File: src/rtl/fft_pkg.sv
// Shared constants, types and helpers for the 256-point radix-2 FFT sequencer.
package fft_pkg;

  localparam int N_LOG2 = 8;
  localparam int NPTS   = 1 << N_LOG2;
  localparam int NBFLY  = NPTS / 2;

  typedef logic [N_LOG2-1:0] addr_t;
  typedef logic [N_LOG2-2:0] bidx_t;

  typedef enum logic [2:0] {IDLE, LOAD, RUN, DRAIN, DONE} state_t;

  // One entry of the write-back delay line.
  typedef struct packed {
    logic  valid;
    addr_t a0;
    addr_t a1;
  } wb_t;

  function automatic addr_t bitrev(input addr_t a);
    addr_t r;
    for (int i = 0; i < N_LOG2; i++) r[i] = a[N_LOG2-1-i];
    return r;
  endfunction

endpackage

File: src/rtl/fft_addr_gen.sv
// Combinational (stage, butterfly) -> (upper/lower read address, twiddle index) map.
module fft_addr_gen
  import fft_pkg::*;
(
  input  logic [2:0]        stage,
  input  logic [N_LOG2-2:0] b,
  output logic [N_LOG2-1:0] rd_addr0,
  output logic [N_LOG2-1:0] rd_addr1,
  output logic [N_LOG2-2:0] tw_addr
);

  addr_t b_ext;
  addr_t span;
  addr_t pos;
  addr_t grp;

  assign b_ext = {1'b0, b};
  assign span  = addr_t'(1) << stage;
  assign pos   = b_ext & (span - addr_t'(1));
  assign grp   = b_ext >> stage;

  // Upper leg is b with a zero bit inserted at position stage; lower leg sets it.
  assign rd_addr0 = (grp << ({1'b0, stage} + 4'd1)) | pos;
  assign rd_addr1 = rd_addr0 + span;
  assign tw_addr  = bidx_t'(pos << (3'(N_LOG2-1) - stage));

endmodule

File: src/rtl/fft_bfly_sched.sv
// Butterfly issue sequencer for an in-place radix-2 FFT with write-back delay line.
// Optional bit-reversed input load phase: define FFT_BFLY_SCHED_BITREV_EN.
module fft_bfly_sched
  import fft_pkg::*;
#(
  parameter int RD_LAT   = 1,
  parameter int BFLY_LAT = 1
) (
  input  logic              clk,
  input  logic              rst,
  input  logic              start,
`ifdef FFT_BFLY_SCHED_BITREV_EN
  input  logic              ld_valid,
  output logic [N_LOG2-1:0] ld_addr,
`endif
  output logic              busy,
  output logic              done,
  output logic [2:0]        stage,
  output logic              rd_en,
  output logic [N_LOG2-1:0] rd_addr0,
  output logic [N_LOG2-1:0] rd_addr1,
  output logic [N_LOG2-2:0] tw_addr,
  output logic              wr_en,
  output logic [N_LOG2-1:0] wr_addr0,
  output logic [N_LOG2-1:0] wr_addr1
);

  localparam int PIPE = RD_LAT + BFLY_LAT;

  state_t     state, state_n;
  logic [2:0] stage_n;
  bidx_t      b, b_n;
  logic [3:0] dcnt, dcnt_n;
  logic       issue_n;
  addr_t      a0_n, a1_n;
  bidx_t      tw_n;
  wb_t        dl [PIPE];
`ifdef FFT_BFLY_SCHED_BITREV_EN
  addr_t      ld_cnt, ld_cnt_n;
`endif

  // Addresses are computed for the upcoming issue so they can be registered with rd_en.
  fft_addr_gen u_addr_gen (
    .stage    (stage_n),
    .b        (b_n),
    .rd_addr0 (a0_n),
    .rd_addr1 (a1_n),
    .tw_addr  (tw_n)
  );

  always_comb begin
    // NOTE: every variable gets a default first so no path through the case leaves it unassigned (no latch).
    state_n = state;
    stage_n = stage;
    b_n     = b;
    dcnt_n  = dcnt;
`ifdef FFT_BFLY_SCHED_BITREV_EN
    ld_cnt_n = ld_cnt;
`endif
    case (state)
      IDLE: begin
        if (start) begin
`ifdef FFT_BFLY_SCHED_BITREV_EN
          state_n  = LOAD;
          ld_cnt_n = '0;
`else
          state_n  = RUN;
`endif
          stage_n = '0;
          b_n     = '0;
        end
      end
`ifdef FFT_BFLY_SCHED_BITREV_EN
      LOAD: begin
        if (ld_valid) begin
          ld_cnt_n = ld_cnt + addr_t'(1);
          if (ld_cnt == addr_t'(NPTS-1)) state_n = RUN;
        end
      end
`endif
      RUN: begin
        if (b == bidx_t'(NBFLY-1)) begin
          state_n = DRAIN;
          dcnt_n  = '0;
        end else begin
          b_n = b + bidx_t'(1);
        end
      end
      DRAIN: begin
        // The last write of the stage lands in the final drain cycle.
        if (dcnt == 4'(PIPE-1)) begin
          if (stage == 3'(N_LOG2-1)) begin
            state_n = DONE;
            stage_n = '0;
          end else begin
            state_n = RUN;
            stage_n = stage + 3'd1;
            b_n     = '0;
          end
        end else begin
          dcnt_n = dcnt + 4'd1;
        end
      end
      DONE:    state_n = IDLE;
      default: state_n = IDLE;
    endcase
  end

  assign issue_n = (state_n == RUN);

  always_ff @(posedge clk) begin
    if (rst) begin
      state    <= IDLE;
      stage    <= '0;
      b        <= '0;
      dcnt     <= '0;
      busy     <= 1'b0;
      done     <= 1'b0;
      rd_en    <= 1'b0;
      rd_addr0 <= '0;
      rd_addr1 <= '0;
      tw_addr  <= '0;
      // NOTE: the delay line is a short register chain, not a RAM, so it is reset to kill in-flight writes on abort.
      for (int i = 0; i < PIPE; i++) dl[i] <= '0;
`ifdef FFT_BFLY_SCHED_BITREV_EN
      ld_cnt   <= '0;
      ld_addr  <= '0;
`endif
    end else begin
      // NOTE: non-blocking assignments so every register samples pre-edge values.
      state    <= state_n;
      stage    <= stage_n;
      b        <= b_n;
      dcnt     <= dcnt_n;
      busy     <= (state_n == RUN) || (state_n == DRAIN) || (state_n == LOAD);
      done     <= (state_n == DONE);
      rd_en    <= issue_n;
      rd_addr0 <= issue_n ? a0_n : '0;
      rd_addr1 <= issue_n ? a1_n : '0;
      tw_addr  <= issue_n ? tw_n : '0;
      dl[0]    <= '{valid: rd_en, a0: rd_addr0, a1: rd_addr1};
      for (int i = 1; i < PIPE; i++) dl[i] <= dl[i-1];
`ifdef FFT_BFLY_SCHED_BITREV_EN
      ld_cnt   <= ld_cnt_n;
      if (state == LOAD && ld_valid) ld_addr <= bitrev(ld_cnt);
`endif
    end
  end

  assign wr_en    = dl[PIPE-1].valid;
  assign wr_addr0 = dl[PIPE-1].a0;
  assign wr_addr1 = dl[PIPE-1].a1;

endmodule

File: config.mk
export PLATFORM = asap7
export DESIGN_NAME = fft_bfly_sched
export DESIGN_NICKNAME = d
export VERILOG_FILES = /design/src/rtl/fft_pkg.sv /design/src/rtl/fft_addr_gen.sv /design/src/rtl/fft_bfly_sched.sv
export SDC_FILE = /design/constraint.sdc
export NUM_CORES = 1
export LEC_CHECK = 0
export ABC_AREA = 1
export ABC_CLOCK_PERIOD_IN_PS = 910
export BUFFER_PORTS_ARGS = -buffer_cell BUFx2_ASAP7_75t_R
export CAP_MARGIN = 20
export CORE_MARGIN = 1.5
export CORE_UTILIZATION = 63
export CORNER = WC
export CTS_CLUSTER_DIAMETER = 50
export CTS_CLUSTER_SIZE = 8
export DETAILED_ROUTE_END_ITERATION = 7
export PLACE_DENSITY = 0.95
export SLEW_MARGIN = 10
export SYNTH_ARGS = -nofsm -noshare
export SYNTH_HDL_FRONTEND = slang
export SYNTH_SLANG_ARGS = --single-unit
File: constraint.sdc
# times in ps, capacitances in fF
create_clock -name clk -period 910 [get_ports clk]
set_input_delay 0 -clock clk [delete_from_list [all_inputs] [get_ports clk]]
set_output_delay 0 -clock clk [all_outputs]
set_load 2 [all_outputs]
File: asap7_excerpts/config.mk
# Some lines of asap7/config.mk
# A value set with ?= is a default, which the design's own settings replace.
export DONT_USE_CELLS          = *x1p*_ASAP7* *xp*_ASAP7*
export DONT_USE_CELLS          += SDF* ICG*
export IO_PLACER_H             ?= M4
export IO_PLACER_V             ?= M5
export MIN_ROUTING_LAYER       ?= M2
export MIN_CLK_ROUTING_LAYER   ?= M4
export MAX_ROUTING_LAYER       ?= M7
File: asap7_excerpts/tech.lef
# Some lines of asap7/lef/asap7_tech_1x_201209.lef
LAYER M1
  TYPE ROUTING ;
  DIRECTION VERTICAL ;
  PITCH 0.036 ;
  WIDTH 0.018 ;
END M1
LAYER M2
  TYPE ROUTING ;
  DIRECTION HORIZONTAL ;
  WIDTH 0.018 ;
  PITCH 0.045 0.036 ;
END M2
LAYER M3
  TYPE ROUTING ;
  DIRECTION VERTICAL ;
  PITCH 0.036 ;
  WIDTH 0.018 ;
END M3
LAYER M4
  TYPE ROUTING ;
  DIRECTION HORIZONTAL ;
  PITCH 0.048 ;
  WIDTH 0.024 ;
END M4
LAYER M5
  TYPE ROUTING ;
  DIRECTION VERTICAL ;
  PITCH 0.048 ;
  WIDTH 0.024 ;
END M5
LAYER M6
  TYPE ROUTING ;
  DIRECTION HORIZONTAL ;
  PITCH 0.064 ;
  WIDTH 0.032 ;
END M6
LAYER M7
  TYPE ROUTING ;
  DIRECTION VERTICAL ;
  PITCH 0.064 ;
  WIDTH 0.032 ;
  TYPE ROUTING ;
  DIRECTION VERTICAL ;
END M7
# Some lines of asap7/lef/asap7sc7p5t_28_R_1x_220121a.lef
SITE asap7sc7p5t
  CLASS CORE ;
  SIZE 0.054 BY 0.270 ;
END asap7sc7p5t
File: asap7_excerpts/setRC.tcl
# Some lines of asap7/setRC.tcl
# kohm/um and fF/um, for estimates until the routed wires are extracted.
set_layer_rc -layer M2 -resistance 4.62311E-02 -capacitance 1.84542E-01
set_layer_rc -layer M3 -resistance 3.63251E-02 -capacitance 1.53955E-01
set_layer_rc -layer M4 -resistance 2.03083E-02 -capacitance 1.89434E-01
set_layer_rc -layer M5 -resistance 1.93005E-02 -capacitance 1.71593E-01
set_layer_rc -layer M6 -resistance 1.18619E-02 -capacitance 1.76146E-01
set_layer_rc -layer M7 -resistance 1.25311E-02 -capacitance 1.47030E-01
set_wire_rc -signal -resistance 3.23151E-02 -capacitance 1.73323E-01
set_wire_rc -clock -resistance 5.13971E-02 -capacitance 1.44549E-01
File: asap7_excerpts/cells.lib
/* Parts of the Liberty data used for synthesis and timing (excerpt, values as in the source).
   Cells: for some kinds of gate, the type with the most instances after synthesis of run 1. Some
   cells of the worst setup path after synthesis of run 1 are included. Some of that path's arcs
   have their delay table, in full. Where several tables fit an arc's edges, the slowest sets its
   delay; tables that set no delay on this path are left out. Units and nominal conditions, the same
   in each file, are given once. Everything else is left out. */
/* asap7/lib/NLDM/asap7sc7p5t_AO_RVT_SS_nldm_211120.lib.gz */
library (asap7sc7p5t_AO_RVT_SS_nldm_211120) {
  delay_model : table_lookup;
  capacitive_load_unit (1,ff);
  leakage_power_unit : "1pW";
  time_unit : "1ps";
  voltage_unit : "1V";
  nom_temperature : 100;
  nom_voltage : 0.63;
  operating_conditions (PVT_0P63V_100C) {
    process : 1;
    temperature : 100;
    voltage : 0.63;
  }
  lu_table_template (delay_template_7x7_x1) {
    variable_1 : input_net_transition;
    variable_2 : total_output_net_capacitance;
  }
  cell (AOI21x1_ASAP7_75t_R) {
    area : 0.11664;
    pin (Y) {
      direction : output;
      function : "(!A1 * !B) + (!A2 * !B)";
      timing () {
        related_pin : "B";
        timing_sense : negative_unate;
        timing_type : combinational;
        when : "(A1 * !A2)";
        cell_fall (delay_template_7x7_x1) {
          index_1 ("5, 10, 20, 40, 80, 160, 320");
          index_2 ("0.36, 0.72, 1.44, 2.88, 5.76, 11.52, 23.04");
          values ( \
            "7.54271, 8.94355, 11.7421, 17.096, 27.7262, 48.7609, 90.5385", \
            "9.34375, 10.7954, 13.5252, 18.9195, 29.5741, 50.6164, 92.3416", \
            "12.3471, 14.2213, 17.3243, 22.6154, 33.2502, 54.3644, 96.0555", \
            "16.5252, 19.1656, 23.3249, 30.1635, 41.1507, 62.0488, 103.577", \
            "22.3744, 25.931, 31.9735, 41.4654, 55.6346, 77.4629, 118.696", \
            "30.7902, 35.6054, 43.9406, 56.9606, 76.8699, 106.009, 150.045", \
            "42.9402, 49.5255, 60.7004, 78.4038, 106.171, 147.247, 206.729" \
          );
        }
      }
    }
    pin (A1) {
      direction : input;
      capacitance : 1.02945;
    }
    pin (A2) {
      direction : input;
      capacitance : 0.885352;
    }
    pin (B) {
      direction : input;
      capacitance : 1.06635;
    }
  }
}
/* asap7/lib/NLDM/asap7sc7p5t_INVBUF_RVT_SS_nldm_220122.lib.gz */
library (asap7sc7p5t_INVBUF_RVT_SS_nldm_211120) {
  lu_table_template (delay_template_7x7_x1) {
    variable_1 : input_net_transition;
    variable_2 : total_output_net_capacitance;
  }
  cell (INVx1_ASAP7_75t_R) {
    area : 0.04374;
    leakage_power () {
      value : 707.158;
    }
    pin (Y) {
      direction : output;
      function : "!A";
      timing () {
        related_pin : "A";
        timing_sense : negative_unate;
        timing_type : combinational;
        cell_fall (delay_template_7x7_x1) {
          index_1 ("5, 10, 20, 40, 80, 160, 320");
          index_2 ("0.72, 1.44, 2.88, 5.76, 11.52, 23.04, 46.08");
          values ( \
            "8.10077, 11.6397, 18.61, 32.5206, 60.4052, 116.053, 227.272", \
            "10.0385, 13.475, 20.5114, 34.4091, 62.2385, 117.783, 229.035", \
            "13.3213, 17.2632, 24.2587, 38.2193, 66.037, 121.527, 232.688", \
            "17.9629, 23.5335, 31.9242, 45.8725, 73.6283, 129.002, 240.03", \
            "24.2246, 32.2549, 44.0278, 61.344, 89.3587, 144.255, 254.776", \
            "32.7812, 43.8698, 60.0924, 84.6722, 119.795, 176.055, 286.655", \
            "43.8774, 59.4999, 82.2933, 116.631, 166.354, 236.966, 349.355" \
          );
        }
      }
    }
    pin (A) {
      direction : input;
      capacitance : 0.578766;
    }
  }
}
/* asap7/lib/NLDM/asap7sc7p5t_OA_RVT_SS_nldm_211120.lib.gz */
library (asap7sc7p5t_OA_RVT_SS_nldm_211120) {
  cell (OAI21x1_ASAP7_75t_R) {
    area : 0.11664;
    leakage_power () {
      value : 1909.21;
    }
    pin (Y) {
      direction : output;
      function : "(!A1 * !A2) + (!B)";
    }
    pin (A1) {
      direction : input;
      capacitance : 1.02824;
    }
    pin (A2) {
      direction : input;
      capacitance : 0.874367;
    }
    pin (B) {
      direction : input;
      capacitance : 1.16756;
    }
  }
}
/* asap7/lib/NLDM/asap7sc7p5t_SEQ_RVT_SS_nldm_220123.lib */
library (asap7sc7p5t_SEQ_RVT_SS_nldm_220123) {
  cell (DFFHQNx1_ASAP7_75t_R) {
    area : 0.2916;
    leakage_power () {
      value : 3148.24;
    }
    pin (QN) {
      direction : output;
      function : "IQN";
    }
    pin (CLK) {
      direction : input;
      capacitance : 0.446638;
    }
    pin (D) {
      direction : input;
      capacitance : 0.524726;
    }
    ff (IQN,IQNN) {
      clocked_on : "CLK";
      next_state : "!D";
    }
  }
}
/* asap7/lib/NLDM/asap7sc7p5t_SIMPLE_RVT_SS_nldm_211120.lib.gz */
library (asap7sc7p5t_SIMPLE_RVT_SS_nldm_211120) {
  lu_table_template (delay_template_7x7_x1) {
    variable_1 : input_net_transition;
    variable_2 : total_output_net_capacitance;
  }
  cell (NAND2x1_ASAP7_75t_R) {
    area : 0.08748;
    pin (Y) {
      direction : output;
      function : "(!A) + (!B)";
      timing () {
        related_pin : "B";
        timing_sense : negative_unate;
        timing_type : combinational;
        cell_fall (delay_template_7x7_x1) {
          index_1 ("5, 10, 20, 40, 80, 160, 320");
          index_2 ("0.72, 1.44, 2.88, 5.76, 11.52, 23.04, 46.08");
          values ( \
            "9.04854, 12.295, 18.7377, 31.3295, 56.5121, 106.926, 207.685", \
            "10.6959, 13.9157, 20.2713, 32.9274, 58.1465, 108.504, 209.284", \
            "13.6523, 17.3212, 23.6727, 36.3268, 61.5266, 111.892, 212.49", \
            "17.6222, 22.6604, 30.5918, 43.5317, 68.4885, 118.522, 219.377", \
            "22.5577, 29.4689, 40.4363, 56.6554, 82.4762, 132.469, 232.882", \
            "28.3729, 38.0318, 53.0942, 75.6394, 108.877, 159.779, 261.03", \
            "34.65, 47.8183, 68.7592, 99.8869, 144.873, 213.552, 318.866" \
          );
        }
      }
    }
    pin (A) {
      direction : input;
      capacitance : 0.924899;
    }
    pin (B) {
      direction : input;
      capacitance : 0.924444;
    }
  }
  cell (NOR2x1_ASAP7_75t_R) {
    area : 0.08748;
    leakage_power () {
      value : 1352.53;
    }
    pin (Y) {
      direction : output;
      function : "(!A * !B)";
    }
    pin (A) {
      direction : input;
      capacitance : 0.940205;
    }
    pin (B) {
      direction : input;
      capacitance : 0.955654;
    }
  }
}
## The excerpt's cells in the synthesized netlist of run 1

Instances and area:

| cell type | number | area (µm²) |
|---|---|---|
| NOR2x1 | 78 | 6.823 |
| DFFHQNx1 | 75 | 21.870 |
| INVx1 | 71 | 3.106 |
| OAI21x1 | 37 | 4.316 |
| NAND2x1 | 37 | 3.237 |
| AOI21x1 | 26 | 3.033 |
| types not in the excerpt (22) | 115 | 11.212 |
| total | 439 | 53.596 |

## Slew, load and delay along the worst setup path after synthesis of run 1

No wires, ideal clock.

| launch | value |
|---|---|
| path kind | reg-to-reg |
| launch clock arrival | 0.0 ps |

Arcs:

| cell type | pins | edge in and out | input transition (ps) | fanout | load (fF) | cell delay (ps) |
|---|---|---|---|---|---|---|
| DFFHQNx1 | CLK->QN | rise->fall | 0.0 | 5 | 5.20 | 103.8 |
| NAND2x1 | B->Y | fall->rise | 76.4 | 2 | 2.79 | 50.6 |
| NOR2x2 | A->Y | rise->fall | 60.9 | 4 | 3.65 | 36.1 |
| NOR2x1 | B->Y | fall->rise | 36.7 | 2 | 1.65 | 27.4 |
| AOI21x1 | B->Y | rise->fall | 35.7 | 6 | 5.72 | 39.3 |
| INVx2 | A->Y | fall->rise | 64.8 | 3 | 2.32 | 28.2 |
| NAND2x1 | B->Y | rise->fall | 33.8 | 1 | 1.91 | 23.4 |
| NAND2x2 | B->Y | fall->rise | 27.3 | 5 | 3.45 | 27.0 |
| INVx1 | A->Y | rise->fall | 36.8 | 3 | 2.43 | 28.1 |
| OR3x1 | A->Y | fall->fall | 31.8 | 2 | 2.06 | 55.9 |
| AOI21x1 | A1->Y | fall->rise | 33.6 | 2 | 1.83 | 28.4 |
| OAI21x1 | A2->Y | rise->fall | 48.2 | 1 | 0.89 | 21.0 |
| NAND2x1 | A->Y | fall->rise | 34.2 | 2 | 1.81 | 32.8 |
| NAND2x1 | B->Y | rise->fall | 40.0 | 2 | 2.13 | 26.5 |
| NAND3x1 | A->Y | fall->rise | 30.5 | 1 | 0.52 | 21.1 |

| at the end point | value |
|---|---|
| arrival time | 549.7 ps |
| data required time | 880.1 ps |
| slack | 330.4 ps |

==> results.md, run 1 <==
* Static Leak at 770 nW
* CP cell instances: INVx2 > NAND2x1 > NOR2x1 > NAND2x2 > INVx2 > AND3x2 > OAI21x1 > INVx2 > NOR2x1 > AO221x1 > OAI21x1 > OAI21x1
* Cells after Synth at 439
* WL final at 927 microns
* Hold WC Path Type: in -> reg
* DRC at 0
* Clock latency on the worst-skew pair at 102 ps
* P_sw at 0.0000402 W
* Drt wl/cell at 1.70 microns
* TritonCTS buffer count at 9
* Layout Area Growth over Synthesis at 11.5%
* Clock Power Share at 38.8%
* Area of the multi-input gates at 25.7 sq um
* CP max stage delay at 111 ps
* Synth top cells by count: 78 x NOR2x1, 75 x DFFHQNx1, 71 x INVx1
* First-pass DRT Iterations at 2
* H-Tree Depth at 3
* Routed length on M2 at 339 microns
* Yosys top cell by area: DFFHQNx1
* WP data arrival at 778 ps
* Ys flop type: DFFHQNx1
* GRT Residual Overflow at 0
* Top-area cell type share of the netlist area at 40.8%
* Avg Vias per Cell at 6.30
* Row count at 33
* Part of the power in combinational logic at 8.9%
* Seq pwr share at 52.2%
* Die width at 12.2 microns
* #FFs+latches synth at 75
* Crit path max fanout at 16
* Root buffer cell: BUFx2
* PD cells at 2540 mW/mm^2
* Crit Path Category: reg -> reg
* Worst vdd ir at 1.46 mV
* DP Wirelength at 728 microns
* Largest net degree at the start of global routing at 31
* Port-buffer cells at 48
* CTS tree: built
* Actual slew at the worst max-slew pin at 250 ps
* CTS sink cnt at 75
* Register area at 21.9 sq um
* Clock Skews at 11.4 ps
* Hold Vio Cnt, Final at 0
* Setup TNS at 0 ps
* Clock slew at reported path FFs at 68 ps
* Post_cts resized at 0
* Nets at 478
* Internal at 0.000111 W
* Max Transition Viols Final at 0
* DRT iter0 DRCs at 67
* Via count at 3442
* Cell Area, Synth at 53.6 sq um
* Slew HR at 22.0%
* Synth async-reset ratio at 0%
* Total GRT Usage at 7.79%
* Worst setup EP type: flip-flop
* Starting density of the core at 65.5%
* CP required at 986 ps
* # IOs at 49
* Final setup fails at 0
* Slowest cell on crit path: DFFHQNx1
* Synth area leaders: DFFHQNx1 41%, NOR2x1 13%, OAI21x1 8.1%, NAND2x1 6.0%, INVx1 5.8%
* Maxcap violations at 0
* Vias in the first global route at 3278
* Sw Share at 26.5%
* Count leader, synth: NOR2x1
* Routed wire length on M4 at 86 microns
* Outcome: complete, no violations
* Final core occ at 73.0%
* Fillers at 368
* Count of cell types in the netlist at 28
* Routed Antenna Nets at 0
* Net Count, Synth at 442
* Unrepaired setup endpoints after global routing: no
* Ant. Diodes at 0
* M3 routed WL at 482 microns
* GPL Wtd Cong at 0.543
* Die area at 149 sq um
* Core footprint at 81.8 sq um
* Final period utilization at 77.1%
* YS warnings at 1
* Share of layout cells above drive strength 1 at 24.0%
* Worst setup SP type: flip-flop
* Fmax at 1.43 GHz
* Bufs on Longest Clock Path at 2
* Post-synthesis sequential area ratio at 40.8%
* Final min period at 702 ps
* Chip height at 12.2 microns
* Mean Syn Cell Area at 0.122 sq um
* First-pass GRT wire length at 1.52 mm
## power groups by stage
stage,Clock [W],Sequential [W],Combinational (W)
2_1_floorplan,0,0.0000823,0.0000117
3_3_place_gp,0,0.0000824,0.0000129
3_5_place_dp,0,0.0000824,0.0000132
4_1_cts,0.0000590,0.0000792,0.0000135
5_1_grt,0.0000617,0.0000793,0.0000142
6_report,0.0000589,0.0000791,0.0000135
## cell usage in the layout (no fill, tap or decap), types with 4 or more instances in the layout
cell type,instances
INVx1,71
NAND2x1,37
OR3x1,5
INVx2,9
NOR2x2,4
NAND2x2,5
AO21x1,12
OA21x2,6
NOR2x1,78
AND2x2,12
OAI21x1,37
AND3x1,11
BUFx2,64
AOI21x1,26
DFFHQNx1,75
NAND3x1,7
## state kept, by name (all words and copies together), names as in the netlist
name / cells
rd_en: 1
dcnt: 4
rd_addr0: 8
stage: 3
dl: 34
b: 7
tw_addr: 7
rd_addr1: 8
state: 2
done: 1
## logic make-up (layout without fill, tap and decap cells)
kind of cell / count (synthesis) / in the layout / share of synthesized area, %
buf+inv: 111 / 152 / 11.2
compound gates: 88 / 88 / 18.5
xor+xnor: 3 / 3 / 0.898
simple gates: 162 / 162 / 28.6
flops: 75 / 75 / 40.8
## per-layer routing
metal,global-route usage [%],share of wire (%),vias to the layer above
M5,2.00,2.0,0
M3,16.5,52,187
M2,16.8,37,1813
M7,0,0,-
M6,0,0,0
M4,2.31,9.3,37
M1,-,-,1405
## worst paths after layout
| path | slack [ps] | endpoint | cells after the start | startpoint |
|---|---|---|---|---|
| setup / recovery | 208 | rd_addr1[6] | 12 | dcnt[0] |
| hold / removal | 17 | dl[0][18] | 5 | rst |
| setup reg to reg | 208 | rd_addr1[6] | 12 | dcnt[0] |
| hold reg to reg | 60 | dl[0][29] | 1 | dl[0][12] |
## repair_timing
item | CTS | global route
endpoints found under the hold margin | 11 | 0
setup buffers | 0 | 0
setup endpoints to repair | 0 | 0
hold buffers | 5 | 0
## area by class of cell
| class | count | share of cell area [%] |
|---|---|---|
| Inverter | 81 | 6.22 |
| Clock buffer | 11 | 2.56 |
| Timing Repair Buffer | 55 | 6.71 |
| Tap cell | 66 | 3.22 |
| Clock inverter | 5 | 1.64 |
| Sequential cell | 75 | 36.6 |
| Multi-Input combinational cell | 253 | 43.0 |
## stage by stage
step	hold WS, ps	area (sq um)	setup WS [ps]	instances	power (W)
global placement	60.0	56.9	245	525	0.0000953
floorplan	21.5	53.6	330	439	0.0000940
CTS	12.3	59.7	216	546	0.000152
global route	16.4	59.7	186	546	0.000155
detailed placement	61.3	56.9	231	525	0.0000956
finish	17.5	59.7	208	546	0.000152
## critical path: cells and delay by family (launching register included)
kind	cells	cell delay (ps)
compound gates	4	221
simple gates	5	200
buf+inv	3	139
flops	1	111
Note: power is estimated with default switching activity, not from simulation.
==> run 2: changes to the inputs <==
--- a/config.mk
+++ b/config.mk
@@ -6,16 +6,16 @@
 export NUM_CORES = 1
 export LEC_CHECK = 0
 export ABC_AREA = 1
-export ABC_CLOCK_PERIOD_IN_PS = 910
+export ABC_CLOCK_PERIOD_IN_PS = 730
 export BUFFER_PORTS_ARGS = -buffer_cell BUFx2_ASAP7_75t_R
 export CAP_MARGIN = 20
 export CORE_MARGIN = 1.5
-export CORE_UTILIZATION = 63
+export CORE_UTILIZATION = 58
 export CORNER = WC
 export CTS_CLUSTER_DIAMETER = 50
 export CTS_CLUSTER_SIZE = 8
 export DETAILED_ROUTE_END_ITERATION = 7
-export PLACE_DENSITY = 0.95
+export PLACE_DENSITY = 0.89
 export SLEW_MARGIN = 10
 export SYNTH_ARGS = -nofsm -noshare
 export SYNTH_HDL_FRONTEND = slang
==> constraint.sdc (replaced) <==
# times in ps, capacitances in fF
create_clock -name clk -period 730 [get_ports clk]
set_input_delay 0 -clock clk [delete_from_list [all_inputs] [get_ports clk]]
set_output_delay 0 -clock clk [all_outputs]
set_load 2 [all_outputs]
==> run 2 against run 1 <==
- combinational power increased by 24%
- clock power increased by 48%
- sequential power increased by 25%
- total power increased by 34%
- global-route usage decreased by 0.77 points
- largest cell class unchanged
==> results.md, run 2 (same netlist as run 1, synthesis figures left out) <==
* CP required at 824 ps
* Seq pwr share at 48.7%
* Place WS at 88.8 ps
* DRC at 0
* Setup TNS at 0 ps
* DRT iter0 DRCs at 83
* # IOs at 49
* Routed length on M2 at 328 microns
* Clock Skews at 10.7 ps
* Routed wire length on M4 at 84 microns
* Largest regs: dl x34, rd_addr0 x8, rd_addr1 x8
* Static Leak at 783 nW
* Routed Antenna Nets at 0
* Clock slew at reported path FFs at 62 ps
* Sw Share at 23.0%
* Slowest cell on crit path: DFFHQNx1
* Outcome: complete, no violations
* Worst setup EP type: flip-flop
* Setup ws final at 67.9 ps
* Avg Vias per Cell at 6.10
* CP cell instances: NAND2x2 > NOR2x2 > NAND2x2 > INVx2 > AND3x2 > NOR2x2 > INVx2 > OR3x1 > NAND2x1 > INVx1 > OAI21x1 > NAND2x1 > AOI21x1 > NOR2x1
* Core footprint at 90.3 sq um
* Starting density of the core at 59.3%
* Hold Vio Cnt, Final at 0
* Via count at 3368
* Total GRT Usage at 7.02%
* Slew HR at 44.1%
* CTS tree: built
* CP max stage delay at 120 ps
* Layout Area Growth over Synthesis at 12.1%
* PD cells at 3370 mW/mm^2
* Largest net degree at the start of global routing at 23
* Drt wl/cell at 1.62 microns
* Chip height at 12.6 microns
* Maxcap violations at 0
* Clock latency on the worst-skew pair at 100 ps
* Internal at 0.000155 W
* Row count at 35
* Actual slew at the worst max-slew pin at 179 ps
* Worst vdd ir at 1.54 mV
* Nets at 480
* Total power at 0.000202 W
* Fin cells at 552
* Largest register by flop count: dl
* Fmax at 1.51 GHz
* Die width at 12.6 microns
* GPL Wtd Cong at 0.530
* Die area at 159 sq um
* P_sw at 0.0000465 W
* Hold WC Path Type: in -> reg
* Share of layout cells above drive strength 1 at 24.3%
* Most frequent cells in the layout: 78 x NOR2x1, 75 x DFFHQNx1, 71 x INVx1
* TritonCTS buffer count at 9
* Crit path max fanout at 13
* Port-buffer cells at 48
* Ant. Diodes at 0
* Unrepaired setup endpoints after global routing: no
* Root buffer cell: BUFx2
* Worst setup SP type: flip-flop
* Clock Power Share at 43.1%
* Uppermost layer routed: M5
* WP data arrival at 756 ps
* Part of the power in combinational logic at 8.2%
* Max reg flops at 34
* Vias in the first global route at 3197
* DP Wirelength at 710 microns
* GRT Residual Overflow at 0
* Placed insts at 530
* M3 routed WL at 458 microns
* Bufs on Longest Clock Path at 2
* CTS sink cnt at 75
* Max Transition Viols Final at 0
* Final min period at 662 ps
* Fin area at 60.1 sq um
* Post-DP Area at 57.1 sq um
* WL final at 894 microns
* Final setup fails at 0
* First-pass GRT wire length at 1.47 mm
* Final period utilization at 90.7%
* H-Tree Depth at 3
* Most common cell after layout, fill and taps aside: NOR2x1
* First-pass DRT Iterations at 3
* Crit Path Category: reg -> reg
==> run 2: critical path, delay by kind of cell (launching register included) <==
kind | cells | cell delay, ps
AND/OR/NAND/NOR | 9 | 372
flip-flops | 1 | 120
AO/OA/AOI/OAI | 2 | 46
buffers and inverters | 3 | 114
==> run 2: routing by layer <==
| metal | global-route usage, % | vias to the layer above |
|---|---|---|
| M7 | 0 | - |
| M3 | 15.0 | 174 |
| M6 | 0 | 0 |
| M4 | 2.16 | 34 |
| M2 | 14.9 | 1751 |
| M5 | 1.87 | 0 |
| M1 | - | 1409 |
==> run 2: repair_timing <==
item,in CTS,in global routing
hold endpoints to repair,17,0
setup buffers,0,0
resized for setup,0,0
hold buffers,6,0
==> run 2: metrics by stage <==
stage	hold slack (ps)	utilization, %
after CTS	11.6	66.5
after detailed placement	72.4	63.2
final	13.9	66.5
after global routing	11.2	66.5
after floorplan	21.5	-
after global placement	71.5	63.2
==> run 2: worst paths after layout <==
kind                            startpoint           to  slack [ps]  cells past startpoint
worst max-delay path                  done  rd_addr0[5]          68                     14
worst min-delay path                 start     stage[2]          14                      7
worst max register to register        done  rd_addr0[5]          68                     14
worst min register to register   dl[0][12]    dl[0][29]          63                      1
==> run 2: power groups by stage <==
stage / clock network [W] / logic (W) / registers (W)
finish: 0.0000872 / 0.0000167 / 0.0000985
global route: 0.0000908 / 0.0000175 / 0.0000987
CTS: 0.0000877 / 0.0000167 / 0.0000985
detailed placement: 0 / 0.0000162 / 0.000103
global placement: 0 / 0.0000160 / 0.000103
floorplan: 0 / 0.0000145 / 0.000103
==> run 2: cell type report <==
class                           instances  area [sq um]
Sequential cell                        75          21.9
Clock inverter                          1         0.117
Inverter                               81          3.72
Timing Repair Buffer                   57          4.16
Clock buffer                           15          2.45
Multi-Input combinational cell        253          25.7
Fill cell                             427          30.3
Tap cell                               70          2.04
